[src/rtl/lut_array_cfg.sv]
// Array of NUM_LUTS K-input LUTs whose truth tables are loaded over one shared
// valid/ready configuration stream; outputs stay at 0 until a full load completes.
module lut_array_cfg #(
   parameter int K        = 6,
   parameter int NUM_LUTS = 8,
   parameter int CFG_W    = 8,
   parameter int REG_OUT  = 0
) (
   input  logic                  clk,
   input  logic                  reset,
   input  logic                  cfg_start,
   input  logic                  cfg_valid,
   input  logic [CFG_W-1:0]      cfg_data,
   output logic                  cfg_ready,
   output logic                  cfg_busy,
   output logic                  cfg_done,
   input  logic [NUM_LUTS*K-1:0] lut_in,
   output logic [NUM_LUTS-1:0]   lut_out
);

   localparam int DEPTH = 1 << K;
   localparam int LW    = (NUM_LUTS > 1) ? $clog2(NUM_LUTS) : 1;

   // With CFG_W == 2^K the step truncates to 0, so every beat wraps bit_ptr.
   localparam logic [K:0]    STEP_W   = (K+1)'(CFG_W);
   localparam logic [K-1:0]  STEP     = STEP_W[K-1:0];
   localparam logic [K-1:0]  LAST_BIT = K'(DEPTH - CFG_W);
   localparam logic [LW-1:0] LAST_LUT = LW'(NUM_LUTS - 1);

   typedef enum logic [1:0] {IDLE, LOAD, DONE} state_t;

   state_t          state, state_next;
   logic [K-1:0]    bit_ptr, bit_ptr_next;
   logic [LW-1:0]   lut_ptr, lut_ptr_next;
   logic            beat;
   logic [NUM_LUTS-1:0] rd;

   assign cfg_ready = (state == LOAD);
   assign cfg_busy  = (state == LOAD);
   assign cfg_done  = (state == DONE);

   // A beat coinciding with a restart is dropped, not written or counted.
   assign beat = (state == LOAD) && cfg_valid && !cfg_start;

   always_ff @(posedge clk or posedge reset) begin
      if (reset) begin
         state   <= IDLE;
         bit_ptr <= '0;
         lut_ptr <= '0;
      end else begin
         state   <= state_next;
         bit_ptr <= bit_ptr_next;
         lut_ptr <= lut_ptr_next;
      end
   end

   always_comb begin
      state_next   = state;
      bit_ptr_next = bit_ptr;
      lut_ptr_next = lut_ptr;
      if (cfg_start) begin
         state_next   = LOAD;
         bit_ptr_next = '0;
         lut_ptr_next = '0;
      end else if (beat) begin
         bit_ptr_next = bit_ptr + STEP;
         if (bit_ptr == LAST_BIT) begin
            if (lut_ptr == LAST_LUT) begin
               lut_ptr_next = '0;
               state_next   = DONE;
            end else begin
               lut_ptr_next = lut_ptr + LW'(1);
            end
         end
      end
   end

   genvar gi;
   generate
      for (gi = 0; gi < NUM_LUTS; gi++) begin : g_lut
         logic [DEPTH-1:0] mem;

         always_ff @(posedge clk or posedge reset) begin
            if (reset) begin
               mem <= '0;
            end else if (beat && (lut_ptr == LW'(gi))) begin
               mem[bit_ptr +: CFG_W] <= cfg_data;
            end
         end

         assign rd[gi] = mem[lut_in[gi*K +: K]];
      end

      if (REG_OUT != 0) begin : g_reg_out
         logic [NUM_LUTS-1:0] out_q;

         always_ff @(posedge clk or posedge reset) begin
            if (reset) begin
               out_q <= '0;
            end else begin
               out_q <= cfg_done ? rd : '0;
            end
         end

         assign lut_out = out_q;
      end else begin : g_comb_out
         assign lut_out = cfg_done ? rd : '0;
      end
   endgenerate

endmodule

[config.mk]
export PLATFORM = ihp-sg13g2
export DESIGN_NAME = lut_array_cfg
export DESIGN_NICKNAME = d
export VERILOG_FILES = /design/src/rtl/lut_array_cfg.sv
export SDC_FILE = /design/constraint.sdc
export NUM_CORES = 1
export LEC_CHECK = 0
export ABC_CLOCK_PERIOD_IN_PS = 13130
export BUFFER_PORTS_ARGS = -buffer_cell sg13g2_buf_4
export CAP_MARGIN = 20
export CORE_ASPECT_RATIO = 0.75
export CORE_MARGIN = 20
export CORE_UTILIZATION = 61
export DETAILED_ROUTE_END_ITERATION = 8
export PLACE_DENSITY = 0.88
export SYNTH_ARGS = -nofsm -noshare
export SYNTH_HDL_FRONTEND = slang
export SYNTH_SLANG_ARGS = --single-unit
[constraint.sdc]
create_clock -name clk -period 13.13 [get_ports clk]
set_clock_uncertainty 0.15 [all_clocks]
set_input_delay 0.6565 -clock clk [delete_from_list [all_inputs] [get_ports clk]]
set_output_delay 0.6565 -clock clk [all_outputs]
set_load 0.05 [all_outputs]
[ihp-sg13g2_excerpts/config.mk]
# Excerpt of ihp-sg13g2/config.mk
# The design's config.mk overrides what is set with ?=.
export DONT_USE_CELLS += \
sg13g2_lgcp_1 \
sg13g2_sighold \
sg13g2_slgcp_1 \
sg13g2_dfrbp_2
export CORE_MARGIN ?= 17.5
export PLACE_DENSITY ?= 0.65
export MIN_ROUTING_LAYER    ?= Metal2
export MAX_ROUTING_LAYER    ?= Metal5
[ihp-sg13g2_excerpts/tech.lef]
# Excerpt of ihp-sg13g2/lef/sg13g2_tech.lef
LAYER Metal2
  TYPE ROUTING ;
  DIRECTION VERTICAL ;
  PITCH 0.48 ;
  WIDTH 0.20 ;
END Metal2
LAYER Metal3
  TYPE ROUTING ;
  DIRECTION HORIZONTAL ;
  PITCH 0.42 ;
  WIDTH 0.20 ;
END Metal3
LAYER Metal4
  TYPE ROUTING ;
  DIRECTION VERTICAL ;
  PITCH 0.48 ;
  WIDTH 0.20 ;
END Metal4
LAYER Metal5
  TYPE ROUTING ;
  DIRECTION HORIZONTAL ;
  PITCH 0.42 ;
  WIDTH 0.20 ;
END Metal5
# Excerpt of ihp-sg13g2/lef/sg13g2_stdcell.lef
SITE CoreSite
  CLASS CORE ;
  SIZE 0.48 BY 3.78 ;
END CoreSite
[ihp-sg13g2_excerpts/setRC.tcl]
# Excerpt of ihp-sg13g2/setRC.tcl
# Resistance in kohm and capacitance in pF, per um of wire. Final timing uses extracted values instead.
set_layer_rc -layer Metal2 -resistance 2.53519E-03 -capacitance 1.69121E-04
set_layer_rc -layer Metal3 -resistance 1.54329E-03 -capacitance 1.82832E-04
set_layer_rc -layer Metal4 -resistance 6.31424E-04 -capacitance 1.66454E-04
set_layer_rc -layer Metal5 -resistance 6.84051E-04 -capacitance 8.57431E-05
set_wire_rc -signal -resistance 2.07259E-03 -capacitance 1.73072E-04
set_wire_rc -clock -resistance 2.48603E-03 -capacitance 1.44812E-04
[ihp-sg13g2_excerpts/cells.lib]
/* Parts of the Liberty data used for synthesis and timing (excerpt, values as in the source). It
   holds, for a selection of cell families, the type with the most total area after synthesis of run
   1. It also covers part of the worst setup path after synthesis of run 1. Some of that path's arcs
   have their delay table, in full. Where several tables fit an arc's edges, the slowest sets its
   delay; tables that set no delay on this path are left out. The other tables are samples, cut to
   their first index points. Everything else is left out. */
/* ihp-sg13g2/lib/sg13g2_stdcell_typ_1p20V_25C.lib */
library (sg13g2_stdcell_typ_1p20V_25C) {
  delay_model : table_lookup;
  capacitive_load_unit (1,pf);
  leakage_power_unit : "1pW";
  time_unit : "1ns";
  voltage_unit : "1V";
  input_threshold_pct_fall : 50;
  input_threshold_pct_rise : 50;
  nom_temperature : 25;
  nom_voltage : 1.2;
  output_threshold_pct_fall : 50;
  output_threshold_pct_rise : 50;
  slew_lower_threshold_pct_fall : 20;
  slew_lower_threshold_pct_rise : 20;
  slew_upper_threshold_pct_fall : 80;
  slew_upper_threshold_pct_rise : 80;
  operating_conditions (sg13g2_stdcell_typ_1p20V_25C) {
    process : 1;
    temperature : 25;
    voltage : 1.2;
  }
  lu_table_template (TIMING_DELAY_7x7ds1) {
    variable_1 : input_net_transition;
    variable_2 : total_output_net_capacitance;
  }
  power_lut_template (passive_POWER_7x1ds1) {
    variable_1 : input_transition_time;
  }
  cell (sg13g2_buf_4) {
    area : 14.5152;
    cell_leakage_power : 337.354;
    pin (X) {
      direction : "output";
      function : "A";
    }
    pin (A) {
      direction : "input";
      capacitance : 0.00370215;
      rise_capacitance : 0.0038592;
      fall_capacitance : 0.00354511;
    }
  }
  cell (sg13g2_dfrbpq_1) {
    area : 48.9888;
    cell_leakage_power : 510.516;
    pin (Q) {
      direction : "output";
      function : "IQ";
    }
    pin (CLK) {
      direction : "input";
      capacitance : 0.00276968;
      rise_capacitance : 0.00296935;
      fall_capacitance : 0.00253673;
      internal_power () {
        rise_power (passive_POWER_7x1ds1) {
          index_1 ("0.0186, 0.0966");
          values ( \
            "0.0110468, 0.0106605" \
          );
        }
      }
    }
    pin (D) {
      direction : "input";
      capacitance : 0.00141962;
      rise_capacitance : 0.00140953;
      fall_capacitance : 0.00142972;
    }
    pin (RESET_B) {
      direction : "input";
      capacitance : 0.00508666;
      rise_capacitance : 0.00509659;
      fall_capacitance : 0.00507838;
    }
    ff (IQ,IQN) {
      clear : "RESET_B'";
      clocked_on : "CLK";
      next_state : "D";
    }
  }
  cell (sg13g2_mux2_1) {
    area : 18.144;
    cell_leakage_power : 246.339;
    pin (X) {
      direction : "output";
      function : "(!S*A0)+(S*A1)";
    }
    pin (A0) {
      direction : "input";
      capacitance : 0.00278055;
      rise_capacitance : 0.00282301;
      fall_capacitance : 0.00273808;
    }
    pin (A1) {
      direction : "input";
      capacitance : 0.00288461;
      rise_capacitance : 0.0029269;
      fall_capacitance : 0.00284232;
    }
    pin (S) {
      direction : "input";
      capacitance : 0.00505031;
      rise_capacitance : 0.00509659;
      fall_capacitance : 0.00500403;
    }
  }
  cell (sg13g2_mux4_1) {
    area : 38.1024;
    pin (X) {
      direction : "output";
      function : "(A0*(!S0*!S1))+(A1*(S0*!S1))+(A2*(!S0*S1))+(A3*(S0*S1))";
      timing () {
        related_pin : "S0";
        timing_sense : positive_unate;
        timing_type : combinational;
        when : "(!A2 * A3 * S1)";
        cell_rise (TIMING_DELAY_7x7ds1) {
          index_1 ("0.0186, 0.0966, 0.174, 0.3294, 0.6408, 1.263, 2.5074");
          index_2 ("0.001, 0.0234, 0.039, 0.0648, 0.108, 0.18, 0.3");
          values ( \
            "0.120473, 0.201212, 0.245938, 0.31833, 0.438591, 0.638412, 0.971346", \
            "0.158619, 0.239544, 0.284612, 0.357111, 0.477384, 0.677227, 1.01079", \
            "0.187564, 0.270084, 0.315357, 0.387927, 0.508186, 0.708321, 1.04138", \
            "0.230923, 0.317411, 0.362997, 0.435976, 0.556406, 0.756398, 1.08933", \
            "0.294302, 0.388551, 0.435374, 0.508506, 0.629241, 0.828878, 1.16201", \
            "0.379656, 0.490892, 0.539744, 0.613962, 0.734719, 0.93428, 1.26718", \
            "0.489721, 0.62756, 0.683652, 0.761491, 0.883191, 1.08307, 1.41562" \
          );
        }
      }
    }
    pin (A0) {
      direction : "input";
      capacitance : 0.0027824;
      rise_capacitance : 0.00282588;
      fall_capacitance : 0.00273892;
    }
    pin (A1) {
      direction : "input";
      capacitance : 0.00275974;
      rise_capacitance : 0.00280055;
      fall_capacitance : 0.00271894;
    }
    pin (A2) {
      direction : "input";
      capacitance : 0.00278105;
      rise_capacitance : 0.0028228;
      fall_capacitance : 0.0027393;
    }
    pin (A3) {
      direction : "input";
      capacitance : 0.00284281;
      rise_capacitance : 0.00288339;
      fall_capacitance : 0.00280222;
    }
    pin (S0) {
      direction : "input";
      capacitance : 0.00824878;
      rise_capacitance : 0.00983066;
      fall_capacitance : 0.0066669;
    }
    pin (S1) {
      direction : "input";
      capacitance : 0.00501805;
      rise_capacitance : 0.0050733;
      fall_capacitance : 0.0049628;
    }
  }
  cell (sg13g2_nand3_1) {
    area : 9.072;
    pin (Y) {
      direction : "output";
      function : "!(A*B*C)";
      timing () {
        related_pin : "C";
        timing_sense : negative_unate;
        timing_type : combinational;
        cell_fall (TIMING_DELAY_7x7ds1) {
          index_1 ("0.0186, 0.0966, 0.174, 0.3294, 0.6408, 1.263, 2.5074");
          index_2 ("0.001, 0.0234, 0.039, 0.0648, 0.108, 0.18, 0.3");
          values ( \
            "0.0571511, 0.192513, 0.285443, 0.439264, 0.696317, 1.12471, 1.839", \
            "0.0828929, 0.223763, 0.317191, 0.471129, 0.728545, 1.15743, 1.87152", \
            "0.099889, 0.250183, 0.344842, 0.499122, 0.756678, 1.18554, 1.8998", \
            "0.123249, 0.295429, 0.395541, 0.55316, 0.811579, 1.24064, 1.95658", \
            "0.153729, 0.37037, 0.482429, 0.65214, 0.919915, 1.35218, 2.06685", \
            "0.191117, 0.4857, 0.621321, 0.817591, 1.11162, 1.56554, 2.29138", \
            "0.248953, 0.650458, 0.832689, 1.07665, 1.42319, 1.93123, 2.70611" \
          );
        }
      }
    }
    pin (A) {
      direction : "input";
      capacitance : 0.00287977;
      rise_capacitance : 0.00291574;
      fall_capacitance : 0.0028438;
    }
    pin (B) {
      direction : "input";
      capacitance : 0.00300949;
      rise_capacitance : 0.00311491;
      fall_capacitance : 0.00290407;
    }
    pin (C) {
      direction : "input";
      capacitance : 0.00297917;
      rise_capacitance : 0.00310025;
      fall_capacitance : 0.00285809;
    }
  }
  cell (sg13g2_nor2_1) {
    area : 7.2576;
    cell_leakage_power : 82.9235;
    pin (Y) {
      direction : "output";
      function : "!(A+B)";
    }
    pin (A) {
      direction : "input";
      capacitance : 0.00304068;
      rise_capacitance : 0.00301218;
      fall_capacitance : 0.00306918;
    }
    pin (B) {
      direction : "input";
      capacitance : 0.00291906;
      rise_capacitance : 0.00299277;
      fall_capacitance : 0.00284534;
    }
  }
  cell (sg13g2_nor4_1) {
    area : 10.8864;
    pin (Y) {
      direction : "output";
      function : "!(A+B+C+D)";
      timing () {
        related_pin : "C";
        timing_sense : negative_unate;
        timing_type : combinational;
        cell_rise (TIMING_DELAY_7x7ds1) {
          index_1 ("0.0186, 0.0966, 0.174, 0.3294, 0.6408, 1.263, 2.5074");
          index_2 ("0.001, 0.0234, 0.039, 0.0648, 0.108, 0.18, 0.3");
          values ( \
            "0.0976314, 0.364548, 0.54786, 0.850522, 1.35733, 2.20188, 3.60953", \
            "0.121566, 0.390387, 0.574334, 0.877756, 1.38513, 2.22972, 3.63807", \
            "0.138547, 0.414868, 0.598958, 0.902999, 1.41077, 2.25563, 3.66303", \
            "0.163263, 0.464243, 0.65016, 0.954189, 1.46602, 2.3075, 3.71508", \
            "0.196513, 0.553397, 0.750414, 1.06015, 1.56927, 2.41505, 3.82401", \
            "0.248166, 0.692321, 0.918785, 1.25439, 1.78005, 2.62844, 4.03674", \
            "0.331906, 0.897811, 1.17703, 1.5711, 2.1554, 3.04668, 4.46944" \
          );
        }
      }
    }
    pin (A) {
      direction : "input";
      capacitance : 0.00298675;
      rise_capacitance : 0.0029524;
      fall_capacitance : 0.00302109;
    }
    pin (B) {
      direction : "input";
      capacitance : 0.003003;
      rise_capacitance : 0.00299387;
      fall_capacitance : 0.00301212;
    }
    pin (C) {
      direction : "input";
      capacitance : 0.00297233;
      rise_capacitance : 0.00298617;
      fall_capacitance : 0.00295848;
    }
    pin (D) {
      direction : "input";
      capacitance : 0.00283259;
      rise_capacitance : 0.00292446;
      fall_capacitance : 0.00274073;
    }
  }
}
* After elaboration in Yosys (flattened, before gate mapping) *
Cells that the tools add are included.

word-level totals
  register bits after elaboration = 523
  input port bits = 60
  output and inout port bits = 11

cells by class
  add/subtract/negate cells = 3
  $lt $le $gt $ge = 8
  equal/unequal tests = 10
  shift operators = 2
  mux-type cells = 35
  reductions and logical operators = 17

operators by type and width
  cell                      number
  $bwmux W64                8
  $shift A8 B8 Y64 const A  1
  $shiftx A8 B8 Y64         1
  $lt A6 B7 Y1 const B      8
  $bmux W1 S6               8
  $eq A3 B3 Y1 const B      4
  $mux W3                   4
  $mux W6                   2
  $logic_and A1 B1 Y1       10
  $mux W1                   8
  $mux W2                   4
  $mux W8                   1
  $neg A6 Y8                1
  $add A6 B4 Y6 const B     1
  $eq A3 B2 Y1 const B      2
  $eq A6 B6 Y1 const B      1
  $reduce_bool A2 Y1        3
  $add A3 B1 Y3 const B     1
  $eq A3 B1 Y1 const B      1
  $logic_not A3 Y1          1
  $reduce_and A3 Y1         1
  $eq A2 B1 Y1 const B      1
  $eq A2 B2 Y1 const B      1
  $reduce_and A2 Y1         1
  $logic_not A1 Y1          1

* Depth between registers and ports, before layout *
Gate-level depths: netlist of run 1.

  word-level depth = 5
  mapped depth = 9
  depth with buffers taken out = 6

* Worst setup path before layout of run 1 *
Ideal clock, no wire load.

  path type = input -> output
  from = input lut_in[30]
  to = output lut_out[5]
  arrival = 1.983 ns
  data required time = 12.323 ns
  slack = 10.340 ns
  stages on the path = 7
  cells stage by stage = buf_2 -> buf_4 -> mux4_1 -> nand3_1 -> nand3b_1 -> a221oi_1 -> nor4_1

on the way
  longest elaborated chain between the ends = 3

RTL lines
  element                        RTL line  text
  from (decl)                    17        input logic [NUM_LUTS*K-1:0] lut_in,
  $bmux W1 S6                    91        assign rd[gi] = mem[lut_in[gi*K +: K]];
  $mux W1 (implied by the code)  91
  $mux W8                        107       assign lut_out = cfg_done ? rd : '0;
  to (decl)                      18        output logic [NUM_LUTS-1:0] lut_out

No other way between the ends. The select of a mux whose other input is x is not followed.

* Worst setup path after layout of run 1 *
  from = input lut_in[44]
  to = output lut_out[7]

Same word-level chain as after synthesis.

* Use of the excerpt's cells after synthesis of run 1 *
cells by type
  cell                           number  area (sq um)
  dfrbpq_1                       520     25,474.2
  mux2_1                         536     9,725.2
  mux4_1                         135     5,143.8
  buf_4                          64      929.0
  nor2_1                         60      435.5
  nand3_1                        19      172.4
  nor4_1                         5       54.4
  types not in the excerpt (32)  345     3,699.4
  total                          1,684   45,633.9

* Slew, load and delay along the worst setup path after synthesis of run 1 *
Ideal clock, no wire load.

launch
  path type = input -> output
  input arrival = 0.6565 ns

arcs
  cell      pins     transitions   input slew (ns)  load capacitance (pF)  cell delay (ns)
  buf_2     A -> X   rise -> rise  0.0000           0.0432                 0.1115
  buf_4     A -> X   rise -> rise  0.0969           0.0839                 0.1814
  mux4_1    S0 -> X  rise -> rise  0.0986           0.0031                 0.1670
  nand3_1   C -> Y   rise -> fall  0.0361           0.0029                 0.0743
  nand3b_1  C -> Y   fall -> rise  0.0740           0.0029                 0.0596
  a221oi_1  C1 -> Y  rise -> fall  0.0438           0.0030                 0.0384
  nor4_1    C -> Y   fall -> rise  0.0696           0.0500                 0.6944

end of the path
  arrival = 1.9831 ns
  data required time = 12.3235 ns
  slack = 10.3404 ns

==> summary.md, run 1 <==
| Metric | Value |
|---|---|
| Synth cell types | `39` |
| VDD IR-drop max | `0.001261 V` |
| CP Launch Type | `input pin` |
| Fin cells | `1842` |
| Setup TNS Final | `0 ns` |
| Post-synthesis register bit count | `520` |
| CTS resizes | `0` |
| CTS max path bufs | `3` |
| Total CTS buffers | `82` |
| Final Max Slew Viols | `0` |
| Hold Fails Final Rpt | `0` |
| Cell Rows | `61` |
| Top_reg_cell synth | `dfrbpq_1` |
| Total overflow reported by the global router | `0` |
| Post-CTS Setup Bufs | `0` |
| Iter 0 DRT Violations | `672` |
| PD cells | `79.18 nW/um2` |
| Max cap viols | `0` |
| RePlAce Congestion | `0.4767` |
| Synthesized instance count | `1684` |
| Synth warn | `1` |
| Worst Tran Pin Value | `0.7586 ns` |
| Core Region | `72720 um2` |
| Max Clk Rate | `325.7 MHz` |
| Setup crit end kind | `primary output` |
| WP data arrival | `2.26 ns` |
| Outcome | `finished with violations` |
| Final Cycle Share | `0.2338` |
| Vias | `14480` |
| CTS clock-pin slew for the worst setup and hold paths | `0.02 ns` |
| WL final | `81.96 mm` |
| NumNets Final | `1889` |
| Worst hold path type | `reg -> reg` |
| Clk Latency, worst-skew pair | `0.32 ns` |
| Dpl cells | `1745` |
| CP Data Required Time | `12.32 ns` |
| Crit-path max cell delay | `0.37 ns` |
| Starting Density | `0.6276` |
| Largest fanout on the critical path | `8` |
| Gr usage total | `0.1072` |
| Area leader, netlist | `dfrbpq_1` |
| Syn Nets | `1744` |
| Static leakage | `1.873 uW` |
| I/O Buffers | `70` |
| Share of the synthesized area in the top cell type | `0.5582` |
| Synthesized cell area | `45630 um2` |
| Initial antenna violation count | `0` |
| Largest net degree at the start of global routing | `17` |
| Share of cells above drive strength 1 | `0.1004` |
| Chip width | `355.8 um` |
| Unrepaired setup endpoints after global routing | `no` |
| Pins over their fanout limit | `1` |
| Vias in the first global route | `15930` |
| Post-route ant nets | `0` |
| WL/cell | `44.49 um` |
| I/O pin cnt | `71` |
| Slowest CP cell | `buf_1` |
| Die ar. | `98520 um2` |
| Slew HR | `0.6975` |
| N_diodes | `0` |
| Area grow syn2layout | `8.998%` |
| Synth Area per Inst | `27.10 um2` |
| Drt drc | `0` |
| First drt pass iteration count | `6` |
| Critical path type | `in -> out` |
| TritonCTS clock tree | `built` |
| Finish-stage setup viols | `0` |
| Post-layout minimum cycle time | `3.070 ns` |
| Root Buffer | `buf_16` |
| Sequential share of the synthesized area | `0.5582` |
| Sink Count | `520` |
| Hold-fix buffers, CTS | `0` |
| Global-route wire length before repair | `125.0 mm` |
| Top post-synthesis cells by area | `dfrbpq_1 (56%), mux2_1 (21%), mux4_1 (11%)` |
| Tap Count | `0` |
| Vias per cell | `7.860` |
| Violated checks | `max-fanout violations` |
| Htree depth | `4` |
| Die Ht | `276.9 um` |
| Hpwl dp | `55.95 mm` |
| Worst path cell trace | `buf_4 -> buf_1 -> buf_1 -> mux4_1 -> nand2b_1 -> o21ai_1 -> nand3b_1 -> nand4_1 -> o21ai_1 -> buf_4` |
## area by class of cell
type | count | area [um2]
Clock buffer | 97 | 4400
Fill cell | 2747 | 22980
Inverter | 16 | 92.53
Multi-Input combinational cell | 944 | 17340
Sequential cell | 520 | 25470
Timing Repair Buffer | 265 | 2431
## cells in the mapped netlist, types with 2 or more instances
| cell | number |
|---|---|
| nor2b_1 | 20 |
| buf_2 | 23 |
| dlygate4sd2_1 | 8 |
| and2_1 | 11 |
| nor2b_2 | 3 |
| nand4_1 | 9 |
| nor4_1 | 5 |
| inv_1 | 15 |
| nand2_1 | 39 |
| buf_4 | 64 |
| mux2_1 | 536 |
| a221oi_1 | 4 |
| a22oi_1 | 3 |
| o21ai_1 | 11 |
| and2_2 | 2 |
| nand3b_1 | 4 |
| buf_8 | 37 |
| nand3_1 | 19 |
| nand2_2 | 7 |
| xor2_1 | 3 |
| dfrbpq_1 | 520 |
| buf_16 | 2 |
| mux4_1 | 135 |
| nor3_1 | 15 |
| xnor2_1 | 3 |
| a21oi_1 | 23 |
| or2_1 | 3 |
| nand2b_1 | 19 |
| buf_1 | 70 |
| nor2_1 | 60 |
| and3_1 | 3 |
## layout by cell type, fill, tap and decap left out, types with 4 or more instances in the layout
master,Yosys,layout
nor3_1,15,15
nand2b_1,19,19
nand4_1,9,9
mux4_1,135,135
nand2_2,7,7
buf_4,64,70
a21oi_1,23,23
inv_1,15,15
nor2b_1,20,20
a221oi_1,4,4
and2_1,11,11
nand3b_1,4,4
nor4_1,5,5
buf_16,2,97
nor2_1,60,60
mux2_1,536,536
dfrbpq_1,520,520
nand3_1,19,19
nand2_1,39,39
o21ai_1,11,11
buf_1,70,195
## registers in the layout, summed over array words and instances, names as in the netlist
register / count
g_lut.mem: 512
bit_ptr: 3
lut_ptr: 3
state: 2
## metrics by stage
stage	power, uW	area (um2)	hold slack, ns	worst slack, ns	utilization
4_1_cts	3934	49740	0.1663	9.995	0.6840
6_report	3939	49740	0.1637	10.06	0.6840
3_3_place_gp	2383	45340	0.1579	10.08	0.6235
3_5_place_dp	2388	45340	0.1592	10.10	0.6235
2_1_floorplan	2397	45630	0.1485	3.385	-
5_1_grt	4000	49740	0.1699	9.874	0.6840
## path summary, 6_finish.rpt
kind                                                    from                      endpoint  slack [ns]  cells past startpoint
worst max-delay path                              lut_in[44]                    lut_out[7]       10.06                     10
worst min-delay path            g_lut[6].mem[23]$_DFFE_PP0P_  g_lut[6].mem[23]$_DFFE_PP0P_        0.16                      1
worst max register to register          state[0]$_DFFE_PP0P_  g_lut[7].mem[45]$_DFFE_PP0P_       11.03                      6
worst min register to register  g_lut[6].mem[23]$_DFFE_PP0P_  g_lut[6].mem[23]$_DFFE_PP0P_        0.16                      1
max in group asynchronous                              reset  g_lut[5].mem[53]$_DFFE_PP0P_       10.60                      9
min in group asynchronous                              reset  g_lut[2].mem[15]$_DFFE_PP0P_        0.52                      2
## cells by family (layout without fill, tap and decap cells)
group           Yosys count  count (layout)  share of synthesized area
flops                   520             520                     0.5582
mux                     671             671                     0.3258
simple gates            225             225                    0.04326
buf+inv                 220             378                    0.06175
compound gates           42              42                   0.009023
xor+xnor                  6               6                   0.001908
## report_power, final
| part | internal, uW | total, uW | switching, uW |
|---|---|---|---|
| clock | 1070 | 1560 | 492 |
| combinational | 87.2 | 173 | 85.9 |
| sequential | 2190 | 2200 | 12.1 |
## metal layers
metal   global-route usage  wire (um)  vias to the layer above
Metal5                   0         16                        -
Metal1                   -          -                     6948
Metal3              0.1783      37430                      283
Metal4            0.004463       2096                        4
Metal2              0.2536      42410                     7244
## worst max-delay path: cells and delay by family
family	cells	cell delay, ns
multiplexers	1	0.24
buffers and inverters	4	0.92
AO/OA/AOI/OAI	2	0.18
AND/OR/NAND/NOR	3	0.24
Power figures use the tool's default switching activity.
==> run 2: changes to the inputs <==
--- a/config.mk
+++ b/config.mk
@@ -5,7 +5,7 @@
 export SDC_FILE = /design/constraint.sdc
 export NUM_CORES = 1
 export LEC_CHECK = 0
-export ABC_CLOCK_PERIOD_IN_PS = 13130
+export ABC_CLOCK_PERIOD_IN_PS = 2900
 export BUFFER_PORTS_ARGS = -buffer_cell sg13g2_buf_4
 export CAP_MARGIN = 20
 export CORE_ASPECT_RATIO = 0.75
==> constraint.sdc (replaced) <==
create_clock -name clk -period 2.9 [get_ports clk]
set_clock_uncertainty 0.15 [all_clocks]
set_input_delay 0.145 -clock clk [delete_from_list [all_inputs] [get_ports clk]]
set_output_delay 0.145 -clock clk [all_outputs]
set_load 0.05 [all_outputs]
==> run 2 against run 1 <==
Compared with the run above:
- the flow still finishes with violations (max-fanout violations)
- worst hold slack got worse by 0.12 ns
- critical path depth fell by 4
- core utilization grew 0.30 points
- setup slack worse by 9.4 ns
- register-to-register slack worse by 10 ns
- via count rose by 0.12%
- design area up 0.44%
- combinational power rose to 4.6 times the previous value
- die area unchanged
- routed wire length rose by 1.2%
- sequential share of layout area decreased by 0.22 points
- first-iteration DRC count decreased by 7.4%
- critical path type is now reg -> out
- critical endpoint is now lut_out[0]
- largest cell class unchanged
- largest power group unchanged
==> summary.md, run 2 (same netlist as run 1, synthesis figures left out) <==
| Metric | Value |
|---|---|
| Critical path type | `reg -> out` |
| Chip width | `355.8 um` |
| CP Data Required Time | `2.61 ns` |
| Routed wl Metal4 | `2.064 mm` |
| Global-route wire length before repair | `125.8 mm` |
| N_diodes | `0` |
| Area grow syn2layout | `9.475%` |
| Dpl cells | `1754` |
| Post-CTS Setup Bufs | `0` |
| VDD IR-drop max | `0.02056 V` |
| WP data arrival | `1.99 ns` |
| Root Buffer | `buf_16` |
| Total CTS buffers | `82` |
| Core Region | `72720 um2` |
| Starting Density | `0.6276` |
| Top reg by flops | `g_lut.mem` |
| Setup TNS Final | `0 ns` |
| Largest fanout on the critical path | `6` |
| Commonest non-fill, non-tap cell in the layout | `mux2_1` |
| First drt pass iteration count | `4` |
| Post-route ant nets | `0` |
| CTS clock-pin slew for the worst setup and hold paths | `0.02 ns` |
| Finish-stage setup viols | `0` |
| Max cap viols | `0` |
| CTS max path bufs | `3` |
| Hpwl dp | `56.52 mm` |
| Pins over their fanout limit | `1` |
| Total overflow reported by the global router | `0` |
| Clock power share | `0.397` |
| Combinational Power Share | `0.045` |
| Cell Rows | `61` |
| Largest net degree at the start of global routing | `17` |
| Worst hold path type | `in -> async` |
| I/O pin cnt | `71` |
| Slew HR | `0.7646` |
| Fill cells | `2726` |
| Most frequent cells in the layout | `mux2_1 (536), dfrbpq_1 (520), buf_1 (195)` |
| Hold Slack | `0.04465 ns` |
| Share of cells above drive strength 1 | `0.1049` |
| Max reg flops | `512` |
| PD cells | `357.6 nW/um2` |
| Post-layout minimum cycle time | `2.282 ns` |
| Hold Fails Final Rpt | `0` |
| Metal3 wire length | `37.99 mm` |
| Max Clk Rate | `438.2 MHz` |
| Register Area | `25470 um2` |
| Sequential Power Share | `0.558` |
| Violated checks | `max-fanout violations` |
| Clk Latency, worst-skew pair | `0.32 ns` |
| Initial antenna violation count | `0` |
| Htree depth | `4` |
| Setup crit end kind | `primary output` |
| Unrepaired setup endpoints after global routing | `no` |
| Final Max Slew Viols | `0` |
| Tap Count | `0` |
| Die ar. | `98520 um2` |
| Vias per cell | `7.798` |
| Drt drc | `0` |
| Total Power | `17870 uW` |
| Fin cells | `1859` |
| Vias in the first global route | `15880` |
| WL final | `82.91 mm` |
| Final Cycle Share | `0.7870` |
| Iter 0 DRT Violations | `622` |
| Area of the multi-input gates | `17340 um2` |
| Static leakage | `1.862 uW` |
| Top Registers | `g_lut.mem (512), bit_ptr (3), lut_ptr (3)` |
| Gr usage total | `0.1082` |
| WL/cell | `44.60 um` |
| Metal2 WL | `42.81 mm` |
| Vias | `14500` |
| CP Launch Type | `register` |
| Die Ht | `276.9 um` |
| Worst Tran Pin Value | `0.5903 ns` |
| Net Sw Frac | `0.1513` |
| Outcome | `finished with violations` |
| NumNets Final | `1906` |
| Sink Count | `520` |
| Cell Int Power | `15160 uW` |
| Switch Pwr | `2703 uW` |
| RePlAce Congestion | `0.4770` |
| TritonCTS clock tree | `built` |
| I/O Buffers | `70` |
==> run 2: changes by cell type in the layout (fill, tap and decap cells not counted), sizes merged <==
cell,change
buf,+9
dlygate4sd3,+8
==> run 2: metrics by stage <==
step | util | area [um2] | worst slack, ns
6_report | 0.6870 | 49960 | 0.6178
5_1_grt | 0.6870 | 49960 | 0.3447
4_1_cts | 0.6870 | 49960 | 0.4754
3_5_place_dp | 0.6247 | 45430 | 0.9160
3_3_place_gp | 0.6247 | 45430 | 0.9906
2_1_floorplan | - | 45640 | 0.1675
==> run 2: path summary, 6_finish.rpt <==
check / slack [ns] / cells after the start / from / to
min: 0.04 / 3 / reset / g_lut[5].mem[30]$_DFFE_PP0P_
min in group clk: 0.06 / 5 / cfg_valid / bit_ptr[4]$_DFFE_PP0P_
min reg2reg: 0.16 / 1 / g_lut[2].mem[52]$_DFFE_PP0P_ / g_lut[2].mem[52]$_DFFE_PP0P_
max in group asynchronous: 1.73 / 6 / reset / g_lut[2].mem[46]$_DFFE_PP0P_
max: 0.62 / 6 / state[0]$_DFFE_PP0P_ / lut_out[0]
max reg2reg: 0.84 / 5 / bit_ptr[5]$_DFFE_PP0P_ / g_lut[4].mem[54]$_DFFE_PP0P_
==> run 2: routing by layer <==
metal   global-route usage  share of wire
Metal3              0.1792           0.46
Metal4            0.002746          0.025
Metal5                   0        0.00059
Metal2              0.2588           0.52
==> run 2: critical path, stage by stage (launching register included) <==
cell	delay, ns
dfrbpq_1	0.23
inv_4	0.05
nand2_1	0.46
inv_1	0.48
o21ai_1	0.10
nor3_1	0.16
buf_4	0.18
==> run 2: what timing repair did <==
action	CTS	global route
hold endpoints to repair	31	0
hold buffers	8	0
gates resized for setup	0	0
setup endpoints to repair	0	0
==> run 2: cell type report <==
type	instances	area share
flip-flops and latches	520	0.5099
multi-input cells	944	0.3471
clock buffers	97	0.08807
repair buffers	282	0.05292
inverters	16	0.001961
==> run 2: power by group through the flow <==
stage | Combinational (uW) | Clock [uW] | Sequential [uW]
after global placement | 764 | 0 | 10000
after floorplan | 577 | 0 | 10100
after detailed placement | 781 | 0 | 10000
final | 802 | 7100 | 9960
after CTS | 800 | 7080 | 9960
after global routing | 847 | 7340 | 9970
